===== src/rtl/sr_cmd_sequencer_pkg.sv =====
`default_nettype none
// +----------------------------------------------------------------------+
// | Module   : sr_cmd_sequencer_pkg                                      |
// | Purpose  : Shared FSM state encoding and default parameter values    |
// |            for the SR command sequencer and its input debouncers.    |
// | Ports    : none (package)                                            |
// | Revision : 1.0 - initial release                                     |
// +----------------------------------------------------------------------+
`ifndef SR_CMD_SEQUENCER_PKG_SV
`define SR_CMD_SEQUENCER_PKG_SV

package sr_cmd_sequencer_pkg;

    typedef enum logic [1:0] {
        ST_IDLE    = 2'd0,
        ST_PULSE_S = 2'd1,
        ST_PULSE_R = 2'd2,
        ST_GAP     = 2'd3
    } state_e;

    localparam int unsigned DEF_DEBOUNCE_CYCLES    = 4;
    localparam int unsigned DEF_PULSE_WIDTH        = 2;
    localparam int unsigned DEF_RESET_PRIORITY     = 1;
    localparam int unsigned DEF_SUPPRESS_REDUNDANT = 1;

endpackage

`endif
`default_nettype wire


===== src/rtl/sr_cmd_sequencer_debounce_sync.sv =====
`default_nettype none
// +----------------------------------------------------------------------+
// | Module   : sr_debounce_sync                                          |
// | Purpose  : 2-flop synchronizer, debounce counter, stable level and   |
// |            one-cycle rising-edge pulse for one raw request line.     |
// | Ports    : clock  - system clock                                     |
// |            reset  - asynchronous active-high reset                   |
// |            raw_i  - raw asynchronous, bouncy input                   |
// |            rise_o - one-cycle pulse when the stable level goes 0->1  |
// | Revision : 1.0 - initial release                                     |
// +----------------------------------------------------------------------+
module sr_debounce_sync
    import sr_cmd_sequencer_pkg::*;
#(
    parameter int unsigned DEBOUNCE_CYCLES = DEF_DEBOUNCE_CYCLES
) (
    input  logic clock,
    input  logic reset,
    input  logic raw_i,
    output logic rise_o
);

    localparam int unsigned            CW       = $clog2(DEBOUNCE_CYCLES + 1);
    // The counter value seen on the edge that completes the hold period.
    localparam logic [CW-1:0]          CNT_LAST = CW'(DEBOUNCE_CYCLES - 1);

    logic          sync1_q;
    logic          sync2_q;
    logic          stable_q;
    logic          armed_q;
    logic          rise_q;
    logic [CW-1:0] cnt_q;

    always_ff @(posedge clock or posedge reset) begin
        if (reset) begin
            sync1_q  <= 1'b0;
            sync2_q  <= 1'b0;
            stable_q <= 1'b0;
            armed_q  <= 1'b0;
            rise_q   <= 1'b0;
            cnt_q    <= '0;
        end else begin
            sync1_q <= raw_i;
            sync2_q <= sync1_q;
            rise_q  <= 1'b0;
            if (!armed_q) begin
                // After reset the line must be seen released for a full
                // debounce period before presses count, so a button held
                // through reset does not produce a fresh command.
                if (sync2_q) begin
                    cnt_q <= '0;
                end else if (cnt_q == CNT_LAST) begin
                    armed_q <= 1'b1;
                    cnt_q   <= '0;
                end else begin
                    cnt_q <= cnt_q + CW'(1);
                end
            end else if (sync2_q != stable_q) begin
                if (cnt_q == CNT_LAST) begin
                    stable_q <= sync2_q;
                    rise_q   <= sync2_q;
                    cnt_q    <= '0;
                end else begin
                    cnt_q <= cnt_q + CW'(1);
                end
            end else begin
                cnt_q <= '0;
            end
        end
    end

    assign rise_o = rise_q;

endmodule
`default_nettype wire


===== src/rtl/sr_cmd_sequencer.sv =====
`default_nettype none
// +----------------------------------------------------------------------+
// | Module   : sr_cmd_sequencer                                          |
// | Purpose  : Turns raw set/reset requests into clean, mutually         |
// |            exclusive S/R pulses for a gated SR flip-flop and keeps a |
// |            shadow copy of the expected Q.                            |
// | Ports    : clock, reset (async, active-high)                         |
// |            set_btn, reset_btn - raw asynchronous requests            |
// |            S, R      - registered command pulses                     |
// |            busy      - pulse or gap in progress                      |
// |            conflict  - both requests pending in one IDLE cycle       |
// |            q_state   - shadow of the flip-flop Q                     |
// | Revision : 1.0 - initial release                                     |
// +----------------------------------------------------------------------+
module sr_cmd_sequencer
    import sr_cmd_sequencer_pkg::*;
#(
    parameter int unsigned DEBOUNCE_CYCLES    = DEF_DEBOUNCE_CYCLES,
    parameter int unsigned PULSE_WIDTH        = DEF_PULSE_WIDTH,
    parameter int unsigned RESET_PRIORITY     = DEF_RESET_PRIORITY,
    parameter int unsigned SUPPRESS_REDUNDANT = DEF_SUPPRESS_REDUNDANT
) (
    input  logic clock,
    input  logic reset,
    input  logic set_btn,
    input  logic reset_btn,
    output logic S,
    output logic R,
    output logic busy,
    output logic conflict,
    output logic q_state
);

    localparam int unsigned     PW_W    = $clog2(PULSE_WIDTH + 1);
    localparam logic [PW_W-1:0] PW_LAST = PW_W'(PULSE_WIDTH);
    localparam logic            C_RPRI  = (RESET_PRIORITY != 0);
    localparam logic            C_SUPP  = (SUPPRESS_REDUNDANT != 0);

    logic            w_set_rise;
    logic            w_rst_rise;
    logic            w_req_s;
    logic            w_req_r;
    logic            w_win_s;
    logic            w_win_r;
    logic            w_go_s;
    logic            w_go_r;

    state_e          state_q;
    logic [PW_W-1:0] pcnt_q;
    logic            pend_s_q;
    logic            pend_r_q;
    logic            s_q;
    logic            r_q;
    logic            busy_q;
    logic            conflict_q;
    logic            qstate_q;

    sr_debounce_sync #(.DEBOUNCE_CYCLES(DEBOUNCE_CYCLES)) u_set_db (
        .clock  (clock),
        .reset  (reset),
        .raw_i  (set_btn),
        .rise_o (w_set_rise)
    );

    sr_debounce_sync #(.DEBOUNCE_CYCLES(DEBOUNCE_CYCLES)) u_rst_db (
        .clock  (clock),
        .reset  (reset),
        .raw_i  (reset_btn),
        .rise_o (w_rst_rise)
    );

    // A rise in the same cycle counts as pending, so an accepted edge is
    // served on the very next clock without an extra flag stage.
    assign w_req_s = pend_s_q | w_set_rise;
    assign w_req_r = pend_r_q | w_rst_rise;

    // Arbitration first, then suppression of a winner that would not
    // change Q. The loser of a conflict is dropped either way.
    assign w_win_s = w_req_s & (~w_req_r | ~C_RPRI);
    assign w_win_r = w_req_r & (~w_req_s |  C_RPRI);
    assign w_go_s  = w_win_s & ~(C_SUPP &  qstate_q);
    assign w_go_r  = w_win_r & ~(C_SUPP & ~qstate_q);

    always_ff @(posedge clock or posedge reset) begin
        if (reset) begin
            state_q    <= ST_IDLE;
            pcnt_q     <= '0;
            pend_s_q   <= 1'b0;
            pend_r_q   <= 1'b0;
            s_q        <= 1'b0;
            r_q        <= 1'b0;
            busy_q     <= 1'b0;
            conflict_q <= 1'b0;
            qstate_q   <= 1'b0;
        end else begin
            conflict_q <= 1'b0;
            // While busy, new edges merge into the pending flags.
            pend_s_q   <= pend_s_q | w_set_rise;
            pend_r_q   <= pend_r_q | w_rst_rise;
            case (state_q)
                ST_IDLE: begin
                    pend_s_q   <= 1'b0;
                    pend_r_q   <= 1'b0;
                    conflict_q <= w_req_s & w_req_r;
                    if (w_go_s) begin
                        state_q  <= ST_PULSE_S;
                        s_q      <= 1'b1;
                        busy_q   <= 1'b1;
                        qstate_q <= 1'b1;
                        pcnt_q   <= PW_W'(1);
                    end else if (w_go_r) begin
                        state_q  <= ST_PULSE_R;
                        r_q      <= 1'b1;
                        busy_q   <= 1'b1;
                        qstate_q <= 1'b0;
                        pcnt_q   <= PW_W'(1);
                    end
                end
                ST_PULSE_S, ST_PULSE_R: begin
                    if (pcnt_q == PW_LAST) begin
                        state_q <= ST_GAP;
                        s_q     <= 1'b0;
                        r_q     <= 1'b0;
                        pcnt_q  <= '0;
                    end else begin
                        pcnt_q <= pcnt_q + PW_W'(1);
                    end
                end
                ST_GAP: begin
                    state_q <= ST_IDLE;
                    busy_q  <= 1'b0;
                end
                default: begin
                    state_q <= ST_IDLE;
                    s_q     <= 1'b0;
                    r_q     <= 1'b0;
                    busy_q  <= 1'b0;
                end
            endcase
        end
    end

    assign S        = s_q;
    assign R        = r_q;
    assign busy     = busy_q;
    assign conflict = conflict_q;
    assign q_state  = qstate_q;

endmodule
`default_nettype wire


===== config.mk =====
export PLATFORM = asap7
export DESIGN_NAME = sr_cmd_sequencer
export DESIGN_NICKNAME = d
export VERILOG_FILES = /design/src/rtl/sr_cmd_sequencer_pkg.sv /design/src/rtl/sr_cmd_sequencer_debounce_sync.sv /design/src/rtl/sr_cmd_sequencer.sv
export SDC_FILE = /design/constraint.sdc
export NUM_CORES = 1
export LEC_CHECK = 0
export ABC_AREA = 0
export BUFFER_PORTS_ARGS = -buffer_cell BUFx4_ASAP7_75t_R
export CAP_MARGIN = 20
export CELL_PAD_IN_SITES_DETAIL_PLACEMENT = 1
export CELL_PAD_IN_SITES_GLOBAL_PLACEMENT = 2
export CORE_ASPECT_RATIO = 1.4
export CORE_MARGIN = 1.2
export CORE_UTILIZATION = 25
export CORNER = TC
export DETAILED_ROUTE_END_ITERATION = 10
export GPL_TIMING_DRIVEN = 0
export PLACE_DENSITY = 0.53
export SKIP_CTS_REPAIR_TIMING = 1
export SYNTH_ARGS = -nofsm -noshare
export SYNTH_HDL_FRONTEND = slang
export SYNTH_SLANG_ARGS = --single-unit

===== constraint.sdc =====
# times in ps, capacitances in fF
create_clock -name clock -period 200 [get_ports clock]
set_input_delay 40 -clock clock [delete_from_list [all_inputs] [get_ports clock]]
set_output_delay 40 -clock clock [all_outputs]
set_load 1 [all_outputs]

Word-level counts from Yosys, hierarchy flattened
Cells that the tools add are included.
{"block": "classes", "n_addsub": 3, "n_mul": 0, "div": 0, "n_lt_le_gt_ge": 0, "n_eq_ne": 13, "shift": 0, "n_mux": 41, "bitwise": 8, "reduce_logical": 13}
{"op": "3-bit 2-to-1 mux", "count": 8}
{"op": "1-bit 2-to-1 mux", "count": 22}
{"op": "2-bit 2-to-1 mux", "count": 6}
{"op": "3-bit AND reduction", "count": 3}
{"op": "2-bit != test, second input constant", "count": 4}
{"op": "2-bit AND reduction", "count": 4}
{"op": "3-bit by 1-bit adder with 3-bit output, second input constant", "count": 2}
{"op": "2-bit == test, second input constant", "count": 3}
{"op": "3-bit by 2-bit == test with 1-bit output, second input constant", "count": 2}
{"op": "1-bit one-hot mux with 2 select lines", "count": 3}
{"op": "2-bit one-hot mux with 3 select lines", "count": 1}
{"op": "2-bit nonzero test", "count": 3}
{"op": "1-bit bitwise AND", "count": 4}
{"op": "2-bit one-hot mux with 2 select lines", "count": 1}
{"op": "4-bit AND reduction", "count": 1}
{"op": "3-bit != test, second input constant", "count": 1}
{"op": "2-bit by 1-bit adder with 2-bit output, second input constant", "count": 1}
{"op": "2-bit by 1-bit == test with 1-bit output, second input constant", "count": 1}
{"op": "2-bit zero test", "count": 1}
{"op": "1-bit != test", "count": 2}
{"op": "1-bit inverter", "count": 2}
{"op": "1-bit bitwise OR", "count": 2}
{"op": "2-bit OR reduction", "count": 1}
{"block": "totals", "reg_bits": 27, "latch_bits": 0, "ramBits": 0, "mem_bits_ro": 0, "inputBits": 4, "out_inout_bits": 5, "memories": 0}

Logic depth before layout (Yosys ltp)
Gate-level depths: netlist of run 1.
{"block": "depth", "word_depth": 6, "ltp_mapped": 3}

By module
A second synthesis of run 1 with hierarchy kept.
{"block": "unflattened", "hier_cells": 123, "area_unflattened_um2": 18.837}
{"mod": "sr_debounce_sync", "n_inst": 2, "cells_each": 29, "area_per_inst_um2": 4.884, "seq_area_each_um2": 3.033}
{"mod": "sr_cmd_sequencer", "n_inst": 1, "cells_each": 65, "area_per_inst_um2": 9.069, "seq_area_each_um2": 4.170}

Worst setup path before layout of run 1
Ideal clock, no wire load.
{"block": "synth_path", "path_kind": "register to register", "startpoint": "register state_q[1]", "endpoint": "register pcnt_q[0]", "setup_ps": 23.7, "t_arrival_ps": 164.2, "slack_ps": 12.1, "path_stages_with_launch": 4, "synth_period_minus_slack_ps": 187.9, "path_cell_list": "DFFASRHQNx1 > AND2x4 > OA211x2 > OAI21x1"}
{"block": "synth_via", "elab_chain_len": 4}
{"element": "from (decl)", "line": "sr_cmd_sequencer.sv:48", "source": "state_e state_q;"}
{"element": "from (signal assigned)", "line": "sr_cmd_sequencer.sv:86", "source": "state_q <= ST_IDLE;"}
{"element": "from (signal assigned)", "line": "sr_cmd_sequencer.sv:106", "source": "state_q <= ST_PULSE_S;"}
{"element": "from (signal assigned)", "line": "sr_cmd_sequencer.sv:112", "source": "state_q <= ST_PULSE_R;"}
{"element": "2-bit by 1-bit == test with 1-bit output / 2-bit == test (equally long branches)", "line": "sr_cmd_sequencer.sv:100", "source": "case (state_q)"}
{"element": "2-bit OR reduction", "line": "sr_cmd_sequencer.sv:100"}
{"element": "2-bit nonzero test (no source line)"}
{"element": "2-bit AND reduction (no source line)"}
{"element": "to (signal assigned)", "line": "sr_cmd_sequencer.sv:126", "source": "pcnt_q <= pcnt_q + PW_W'(1);"}
{"element": "to (decl)", "line": "sr_cmd_sequencer.sv:49", "source": "logic [PW_W-1:0] pcnt_q;"}
Several ways; a longest one is shown, not always the timed one.
A chain may end at the register's enable or synchronous reset.

Worst setup path in the final report of run 1
{"block": "layout_path", "startpoint": "register qstate_q (netlist: q_state)", "endpoint": "register pcnt_q[0]"}
{"block": "layout_via", "elab_chain_len": 4}
{"element": "from (decl)", "line": "sr_cmd_sequencer.sv:56", "source": "logic qstate_q;"}
{"element": "from (signal assigned)", "line": "sr_cmd_sequencer.sv:94", "source": "qstate_q <= 1'b0;"}
{"element": "from (signal assigned)", "line": "sr_cmd_sequencer.sv:109", "source": "qstate_q <= 1'b1;"}
{"element": "from (signal assigned)", "line": "sr_cmd_sequencer.sv:115", "source": "qstate_q <= 1'b0;"}
{"element": "1-bit inverter"}
{"element": "1-bit bitwise AND", "line": "sr_cmd_sequencer.sv:81", "source": "assign w_go_s = w_win_s & ~(C_SUPP & qstate_q);"}
{"element": "2-bit 2-to-1 mux / 3-bit != test (equally long branches)"}
{"element": "2-bit one-hot mux with 2 select lines / 2-bit AND reduction (equally long branches)"}
Several ways; a longest one is shown, not always the timed one.

==> results of run 1 <==
==> synth_stat cells <==
master and number:
OA21x2 13, AND5x1 2, NOR2x1 6, OR3x1 2, OA211x2 1, TIEHIx1 1
AND3x1 5, AND2x2 4, AO21x1 1, NAND3x1 1, OAI22x1 1, XOR2x2 2
INVx1 17, AND4x1 2, NAND2x1 5, DFFASRHQNx1 27, AOI22x1 1, OR2x2 2
AO21x2 1, OR4x1 3, AND2x4 1, AOI21x1 5, OAI21x1 3, XNOR2x2 1
==> area by class of cell <==
cell class | count | share of cell area
well taps | 72 | 0.0911
repair buffers | 20 | 0.0810
clock buffers | 4 | 0.0184
inverters | 17 | 0.0323
multi-input cells | 62 | 0.282
tie cells | 27 | 0.0513
flip-flops and latches | 27 | 0.444
==> cells by family (layout without fill, tap and decap cells) <==
| logic type | count (synthesis) | count (layout) | synth area share |
|---|---|---|---|
| AO/OA/AOI/OAI | 26 | 26 | 0.163 |
| other | 1 | 27 | 0.00250 |
| XOR/XNOR | 3 | 3 | 0.0275 |
| buffers and inverters | 17 | 41 | 0.0425 |
| AND/OR/NAND/NOR | 33 | 33 | 0.180 |
| flip-flops | 27 | 27 | 0.585 |
==> metrics by stage <==
stage	setup WS, ps	area (µm²)	total power, mW	util	hold WS [ps]
finish	-2.17	23.0	0.589	0.338	18.5
global route	-6.40	23.0	0.615	0.338	14.8
CTS	-19.9	22.0	0.558	0.322	-16.2
detailed placement	2.83	21.6	0.473	0.316	47.6
global placement	1.75	21.6	0.471	0.316	47.3
floorplan	12.1	18.6	0.433	-	29.6
==> state kept, by name (all words and copies together) (netlist names), 2 cells and up <==
| signal | count |
|---|---|
| pcnt_q | 2 |
| state_q | 2 |
| u_rst_db.cnt_q | 3 |
| u_set_db.cnt_q | 3 |
==> worst min-delay path, cell delays in order <==
cell	delay (ps)
BUFx2	15
BUFx4	24
BUFx2	18
==> worst paths after layout <==
kind                       slack, ps             start                to
min                               18         reset_btn  u_rst_db.sync1_q
max                               -2           q_state         pcnt_q[0]
max in group asynchronous        115             reset                 S
min in group asynchronous         47             reset  u_rst_db.sync1_q
max reg2reg                       -2           q_state         pcnt_q[0]
min reg2reg                       46  u_set_db.sync1_q  u_set_db.sync2_q
==> cells in the final DEF, fill, tap and decap left out <==
cell and count:
BUFx4 4, AND5x1 2, AOI21x1 5, NAND3x1 1, TIEHIx1 27, AOI22x1 1
BUFx3 8, NAND2x1 5, OR2x2 2, AND3x1 5, AND4x1 2, OAI22x1 1
AND2x4 1, INVx1 17, BUFx2 7, DFFASRHQNx1 27, OR4x1 3, XNOR2x2 1
OR3x1 2, BUFx10 1, OA21x2 13, OA211x2 1, XOR2x2 2, AND2x2 4
AO21x2 1, AO21x1 1, NOR2x1 6, OAI21x1 3, BUFx4f 4
==> per-layer routing <==
| metal | wire [µm] | part of all wire | track usage | vias up |
|---|---|---|---|---|
| M7 | 0 | 0 | 0 | - |
| M6 | 0 | 0 | 0 | 0 |
| M5 | 4 | 0.013 | 0.0119 | 0 |
| M4 | 11 | 0.037 | 0.0106 | 6 |
| M3 | 168 | 0.57 | 0.0744 | 25 |
| M2 | 112 | 0.38 | 0.0639 | 626 |
| M1 | - | - | - | 428 |
==> power groups by stage <==
stage / sequential [mW] / clock (mW) / combinational, mW
final: 0.245 / 0.0861 / 0.258
after global routing: 0.250 / 0.0942 / 0.271
after CTS: 0.250 / 0.0894 / 0.218
after detailed placement: 0.255 / 0 / 0.218
after global placement: 0.254 / 0 / 0.217
after floorplan: 0.247 / 0 / 0.186
==> flow_summary_export.csv, run 1 <==
group,metric,value,unit
logic_synthesis,synth.avg_cell_area,0.164,µm²
status,violations,"negative setup slack",
grt,grt_first_pass_wirelength,493,µm
layout,sequential_cell_area,10.2,µm²
clock_network,clock_path_buffers,2,
layout,final_cells,229,
placed_design,io_buffers,8,
power_and_ir_drop,p_int,0.373,mW
worst_setup_path,rr_worst_depth,4,
clock_network,h-tree-depth,1,
hold_path,holdPathStages,3,
power_and_ir_drop,p_leak,14.4,nW
sta,worstMarginPinSlew,233,ps
drt,drtPass1Iterations,2,
status,outcome,"finished, violations left",
placed_design,dp_cells,213,
worst_setup_path,cp-start-kind,"flip-flop",
logic_synthesis,synth_seq_cells,27,
drt,via_count,1085,
sta,fin_setup_tns,-2.17,ps
sta,slew_viol_final,0,
sta,fin_crit,202,ps
grt,grt_pass1_vias,1034,
layout,multi_input_area,6.49,µm²
power_and_ir_drop,switching_share,0.366,
clock_network,cts_tree,"done",
worst_setup_path,cp_cell_sequence,"BUFx3 > AO21x2 > OA211x2 > OAI21x1",
clock_network,cts-root-buf,"BUFx2",
die,rows,36,
worst_setup_path,cp_data_arrival_time,238,ps
grt,grt_overflow,0,
placed_design,dp_hpwl,214,µm
power_and_ir_drop,power_density,25600,nW/µm²
grt,grt_max_degree,28,
die,fp.dieW,9.47,µm
worst_setup_path,setup.worst_path.end_class,"flip-flop",
power_and_ir_drop,pwr-share-clk,0.146,
logic_synthesis,syn_area,17.5,µm²
die,dieArea,117,µm²
drt,routed_wl,297,µm
drt,drt_iter0_markers,23,
layout,diodes,0,
worst_setup_path,worstSetupPathType,"flip-flop to flip-flop",
power_and_ir_drop,p_switching,0.215,mW
drt,via_per_inst,4.74,
worst_setup_path,critPathBufInv,1,
clock_network,cts_buffers,3,
drt,postRouteAntennaNets,0,
sta,fin_ws,-2.17,ps
logic_synthesis,yosys_warnings,1,
worst_setup_path,slowest_delay,69,ps
hold_path,hp-class,"primary input to flip-flop",
logic_synthesis,synth_top_area_cell,"DFFASRHQNx1",
layout,drive_above_1_share,0.312,
sta,setup_violations,1,
sta,hold_viol_final,0,
layout,syn2layout_area_growth,31.6,%
logic_synthesis,synthTopCellsByArea,"DFFASRHQNx1 (58%), OA21x2 (7.6%), INVx1 (4.2%)",
layout,nets,162,
worst_setup_path,worst-path-stages,4,
sta,fmax,4.95,GHz
logic_synthesis,seq_area_frac_synth,0.585,
power_and_ir_drop,seqPwrFrac,0.416,
logic_synthesis,syn_inst,107,
clock_network,cts_sinks,27,
die,start_util,0.257,
worst_setup_path,critPathSlowestCell,"DFFASRHQNx1",
drt,wl_per_cell,1.30,µm
worst_setup_path,path_max_fanout,4,
sta,period_share,1.01,
worst_setup_path,required,236,ps
clock_network,clk_latency,52,ps
logic_synthesis,post_synth_num_cell_types,24,
sta,relSlewSlack,0.270,
drt,drc,0,
sta,finalClockSkew,5.32,ps
die,die_h,12.3,µm
power_and_ir_drop,combPwrFrac,0.438,
grt,track_usage,0.0333,
sta,rsz0062_at_grt,"yes",
logic_synthesis,yosysTopAreaCellShare,0.585,
run,maxCapViolCount,0,
worst_setup_path,crit_family,"compound AO/OA/AOI/OAI gates",
placed_design,place.gp.congestion,0.529,
layout,n_fill_cell,385,
power_and_ir_drop,peakVddDrop,3.54,mV
die,num_io_pins,9,
clock_network,path_clk_slew,49,ps
die,core_area,68.2,µm²
Note: power is estimated with default switching activity, not from simulation.
==> inputs of run 2 (changes only) <==
--- a/config.mk
+++ b/config.mk
@@ -17,6 +17,7 @@
 export DETAILED_ROUTE_END_ITERATION = 10
 export GPL_TIMING_DRIVEN = 0
 export PLACE_DENSITY = 0.53
+export RECOVER_POWER = 100
 export SKIP_CTS_REPAIR_TIMING = 1
 export SYNTH_ARGS = -nofsm -noshare
 export SYNTH_HDL_FRONTEND = slang
==> flow_summary_export.csv, run 2 (synthesized netlist as in run 1, its figures left out) <==
group,metric,value,unit
worst_setup_path,worstSetupPathType,"flip-flop to flip-flop",
status,outcome,"finished, violations left",
layout,stdcell_area,23.0,µm²
hold_path,holdPathStages,3,
worst_setup_path,required,236,ps
grt,grt_pass1_vias,1034,
power_and_ir_drop,power_density,25500,nW/µm²
grt,grt_first_pass_wirelength,493,µm
sta,rsz0062_at_grt,"yes",
grt,grt_max_degree,28,
drt,wl_per_cell,1.30,µm
layout,syn2layout_area_growth,31.5,%
worst_setup_path,cp-start-kind,"flip-flop",
sta,fin_crit,202,ps
worst_setup_path,ff2ff_setup_slack,-2,ps
die,num_io_pins,9,
grt,grt_overflow,0,
worst_setup_path,setup.worst_path.end_class,"flip-flop",
drt,drtPass1Iterations,2,
hold_path,min_from,"reset_btn",
power_and_ir_drop,peakVddDrop,3.54,mV
layout,diodes,0,
sta,period_share,1.01,
die,core_area,68.2,µm²
worst_setup_path,timing.rr.start,"q_state",
clock_network,clock_path_buffers,2,
sta,hold_viol_final,0,
die,start_util,0.257,
hold_path,hp-class,"primary input to flip-flop",
clock_network,cts_buffers,3,
drt,via_per_inst,4.74,
status,violations,"negative setup slack",
placed_design,io_buffers,8,
die,fp.dieW,9.47,µm
hold_path,hold_end,"u_rst_db.sync1_q",
sta,fmax,4.95,GHz
layout,layout_common_cells,"DFFASRHQNx1 (27), TIEHIx1 (27), INVx1 (17)",
drt,postRouteAntennaNets,0,
sta,relSlewSlack,0.270,
power_and_ir_drop,p_leak,14.3,nW
sta,setup_violations,1,
clock_network,cts-root-buf,"BUFx2",
clock_network,cts_tree,"done",
placed_design,placed_area,21.6,µm²
die,rows,36,
sta,finalClockSkew,5.32,ps
sta,slew_viol_final,0,
drt,routed_wl,297,µm
clock_network,h-tree-depth,1,
grt,track_usage,0.0333,
layout,drive_above_1_share,0.312,
placed_design,dp_hpwl,214,µm
worst_setup_path,rr_worst_depth,4,
die,die_h,12.3,µm
die,dieArea,117,µm²
sta,worstMarginPinSlew,233,ps
layout,nets,162,
run,maxCapViolCount,0,
clock_network,cts_sinks,27,
worst_setup_path,cp_data_arrival_time,238,ps
placed_design,post-place-ws,2.83,ps
drt,via_count,1085,
layout,top_regs,"u_rst_db.cnt_q (3), u_set_db.cnt_q (3)",
sta,fin_ws,-2.17,ps
placed_design,place.gp.congestion,0.529,
drt,drt_iter0_markers,23,
drt,drc,0,
clock_network,clk_latency,52,ps
worst_setup_path,path_max_fanout,4,
clock_network,path_clk_slew,49,ps
worst_setup_path,r2r-end,"pcnt_q[0]",
run 2: cell count changes in the layout (fill, tap and decap cells not counted):
| cell | before | now |
|---|---|---|
| BUFx3 | 8 | 7 |
| BUFx2 | 7 | 8 |
run 2: final cells by class:
| type | count | area [µm²] |
|---|---|---|
| fill | 386 | 45.2 |
| timing repair buffer | 20 | 1.85 |
| inverter | 17 | 0.744 |
| sequential | 27 | 10.2 |
| tap | 72 | 2.10 |
| clock buffer | 4 | 0.423 |
| multi-input combinational | 62 | 6.49 |
| tie | 27 | 1.18 |
run 2: routing by layer:
metal	GRT usage	wire length, µm	up-vias
M7	0	0	-
M6	0	0	0
M5	0.0119	4	0
M4	0.0106	11	6
M3	0.0744	168	25
M2	0.0639	112	626
M1	-	-	428
run 2: metrics by stage:
step / setup TNS (ps) / std cells / power [mW] / util / hold WS [ps]
finish: -2.17 / 229 / 0.587 / 0.337 / 18.5
global route: -21.5 / 229 / 0.613 / 0.337 / 14.8
CTS: -32.0 / 217 / 0.558 / 0.322 / -16.2
detailed placement: 0 / 213 / 0.473 / 0.316 / 47.6
global placement: 0 / 213 / 0.471 / 0.316 / 47.3
floorplan: 0 / 133 / 0.433 / - / 29.6
run 2: critical path, stage by stage, from the launching register on:
cell and delay, ps:
DFFASRHQNx1 69, BUFx3 27, AO21x2 32, OA211x2 42
OAI21x1 14
run 2: where the power goes:
group | total (mW) | switching (mW) | internal [mW]
Sequential | 0.245 | 0.0514 | 0.194
Combinational | 0.256 | 0.114 | 0.142
Clock | 0.0861 | 0.0496 | 0.0366
run 2: worst max-delay path by stage:
stage / start / cells past startpoint / end / slack [ps]
6_report: q_state / 4 / pcnt_q[0] / -2
2_1_floorplan: state_q[1] / 3 / pcnt_q[0] / 12
5_1_grt: q_state / 4 / pcnt_q[0] / -6
3_5_place_dp: state_q[1] / 3 / pcnt_q[0] / 3
4_1_cts: q_state / 2 / q_state / -20
3_3_place_gp: state_q[1] / 3 / pcnt_q[0] / 2
==> inputs of run 3 (changes only) <==
--- a/config.mk
+++ b/config.mk
@@ -18,6 +18,7 @@
 export GPL_TIMING_DRIVEN = 0
 export PLACE_DENSITY = 0.53
 export RECOVER_POWER = 100
+export SETUP_SLACK_MARGIN = 20.0
 export SKIP_CTS_REPAIR_TIMING = 1
 export SYNTH_ARGS = -nofsm -noshare
 export SYNTH_HDL_FRONTEND = slang
==> flow_summary_export.csv, run 3 (synthesized netlist as in run 1, its figures left out) <==
group,metric,value,unit
status,outcome,"finished, final reports clean",
grt,track_usage,0.0327,
layout,layout_common_cells,"DFFASRHQNx1 (27), TIEHIx1 (27), INVx1 (16)",
die,fp.dieW,9.47,µm
clock_network,cts_buffers,3,
sta,fmax,5.01,GHz
drt,routed_wl,293,µm
clock_network,cts_sinks,27,
layout,diodes,0,
power_and_ir_drop,p_leak,15.1,nW
drt,drtPass1Iterations,3,
worst_setup_path,required,234,ps
die,core_area,68.2,µm²
sta,period_share,0.997,
layout,syn2layout_area_growth,32.5,%
drt,postRouteAntennaNets,0,
clock_network,cts-root-buf,"BUFx2",
sta,rsz0062_at_grt,"yes",
clock_network,clock_path_buffers,2,
drt,via_count,1089,
sta,setup_violations,0,
worst_setup_path,critPathSlowestCell,"DFFASRHQNx1",
layout,top_regs,"u_rst_db.cnt_q (3), u_set_db.cnt_q (3)",
layout,stdcell_area,23.2,µm²
worst_setup_path,cp_data_arrival_time,234,ps
drt,drc,0,
power_and_ir_drop,finalPower,0.569,mW
placed_design,place.gp.congestion,0.527,
power_and_ir_drop,peakVddDrop,3.70,mV
clock_network,h-tree-depth,1,
die,start_util,0.257,
grt,grt_max_degree,28,
die,rows,36,
sta,slew_viol_final,0,
grt,grt_first_pass_wirelength,490,µm
die,dieArea,117,µm²
sta,hold_viol_final,0,
placed_design,io_buffers,8,
die,num_io_pins,9,
worst_setup_path,setup.worst_path.end_class,"flip-flop",
worst_setup_path,slowest_delay,70,ps
drt,via_per_inst,4.73,
hold_path,hp-class,"primary input to flip-flop",
power_and_ir_drop,power_density,24500,nW/µm²
grt,grt_overflow,0,
clock_network,clk_latency,52,ps
worst_setup_path,crit_family,"compound AO/OA/AOI/OAI gates",
placed_design,placed_area,21.6,µm²
drt,wl_per_cell,1.27,µm
worst_setup_path,worstSetupPathType,"flip-flop to flip-flop",
sta,relSlewSlack,0.282,
worst_setup_path,cp-start-kind,"flip-flop",
placed_design,dp_hpwl,213,µm
sta,whs,5.66,ps
sta,worstMarginPinSlew,230,ps
sta,finalClockSkew,5.61,ps
worst_setup_path,critPathBufInv,1,
layout,nets,163,
layout,drive_above_1_share,0.329,
worst_setup_path,cp_cell_sequence,"BUFx3 > AO21x2 > OA211x2 > OAI21x1",
drt,drt_iter0_markers,22,
clock_network,cts_tree,"done",
die,die_h,12.3,µm
worst_setup_path,path_max_fanout,4,
clock_network,path_clk_slew,46,ps
run,maxCapViolCount,0,
grt,grt_pass1_vias,1084,
sta,fin_crit,199,ps
-- run 3: cell count changes in the layout (fill, tap and decap cells not counted) --
| cell | change |
|---|---|
| BUFx10 | -1 |
| INVx2 | +1 |
| BUFx6f | +2 |
| NAND2x2 | +1 |
| NAND2x1 | -1 |
| INVx1 | -1 |
| BUFx4f | +1 |
| BUFx4 | -1 |
-- run 3: final timing paths --
| path | startpoint | endpoint | slack, ps | depth (start not counted) |
|---|---|---|---|---|
| max in group asynchronous | reset | pcnt_q[1] | 114 | 2 |
| max | q_state | pcnt_q[0] | 0.6 | 4 |
| min reg2reg | u_rst_db.sync1_q | u_rst_db.sync2_q | 41 | 1 |
| min in group asynchronous | reset | u_rst_db.sync2_q | 48 | 2 |
| min | set_btn | u_set_db.sync1_q | 6 | 2 |
| max reg2reg | q_state | pcnt_q[0] | 0.6 | 4 |
-- run 3: per-stage QoR --
stage / TNS, ps / util / setup WS, ps / std cells
floorplan: 0 / - / 12.9 / 133
global placement: 0 / 0.316 / 3.74 / 213
detailed placement: 0 / 0.316 / 3.23 / 213
CTS: -25.6 / 0.320 / -19.5 / 217
global route: -15.1 / 0.340 / -5.03 / 230
finish: 0 / 0.340 / 0.554 / 230
-- run 3: routing by layer --
metal | GRT usage | up-vias | routed length [µm]
M7 | 0 | - | 0
M6 | 0 | 0 | 0
M5 | 0.0108 | 0 | 5
M4 | 0.0113 | 7 | 13
M3 | 0.0747 | 18 | 165
M2 | 0.0607 | 634 | 109
M1 | - | 430 | -
-- run 3: layout make-up --
type,instances,area [µm²]
fillers,380,45.0
inverters,17,0.758
multi-input cells,62,6.55
repair buffers,21,2.08
well taps,72,2.10
flip-flops and latches,27,10.2
tie cells,27,1.18
clock buffers,4,0.292
-- run 3: where the power goes --
part	switching (mW)	leakage (nW)	internal (mW)
clock network	0.0473	0.273	0.0205
logic	0.119	10.4	0.140
registers	0.0481	4.39	0.194
total	0.214	15.1	0.354
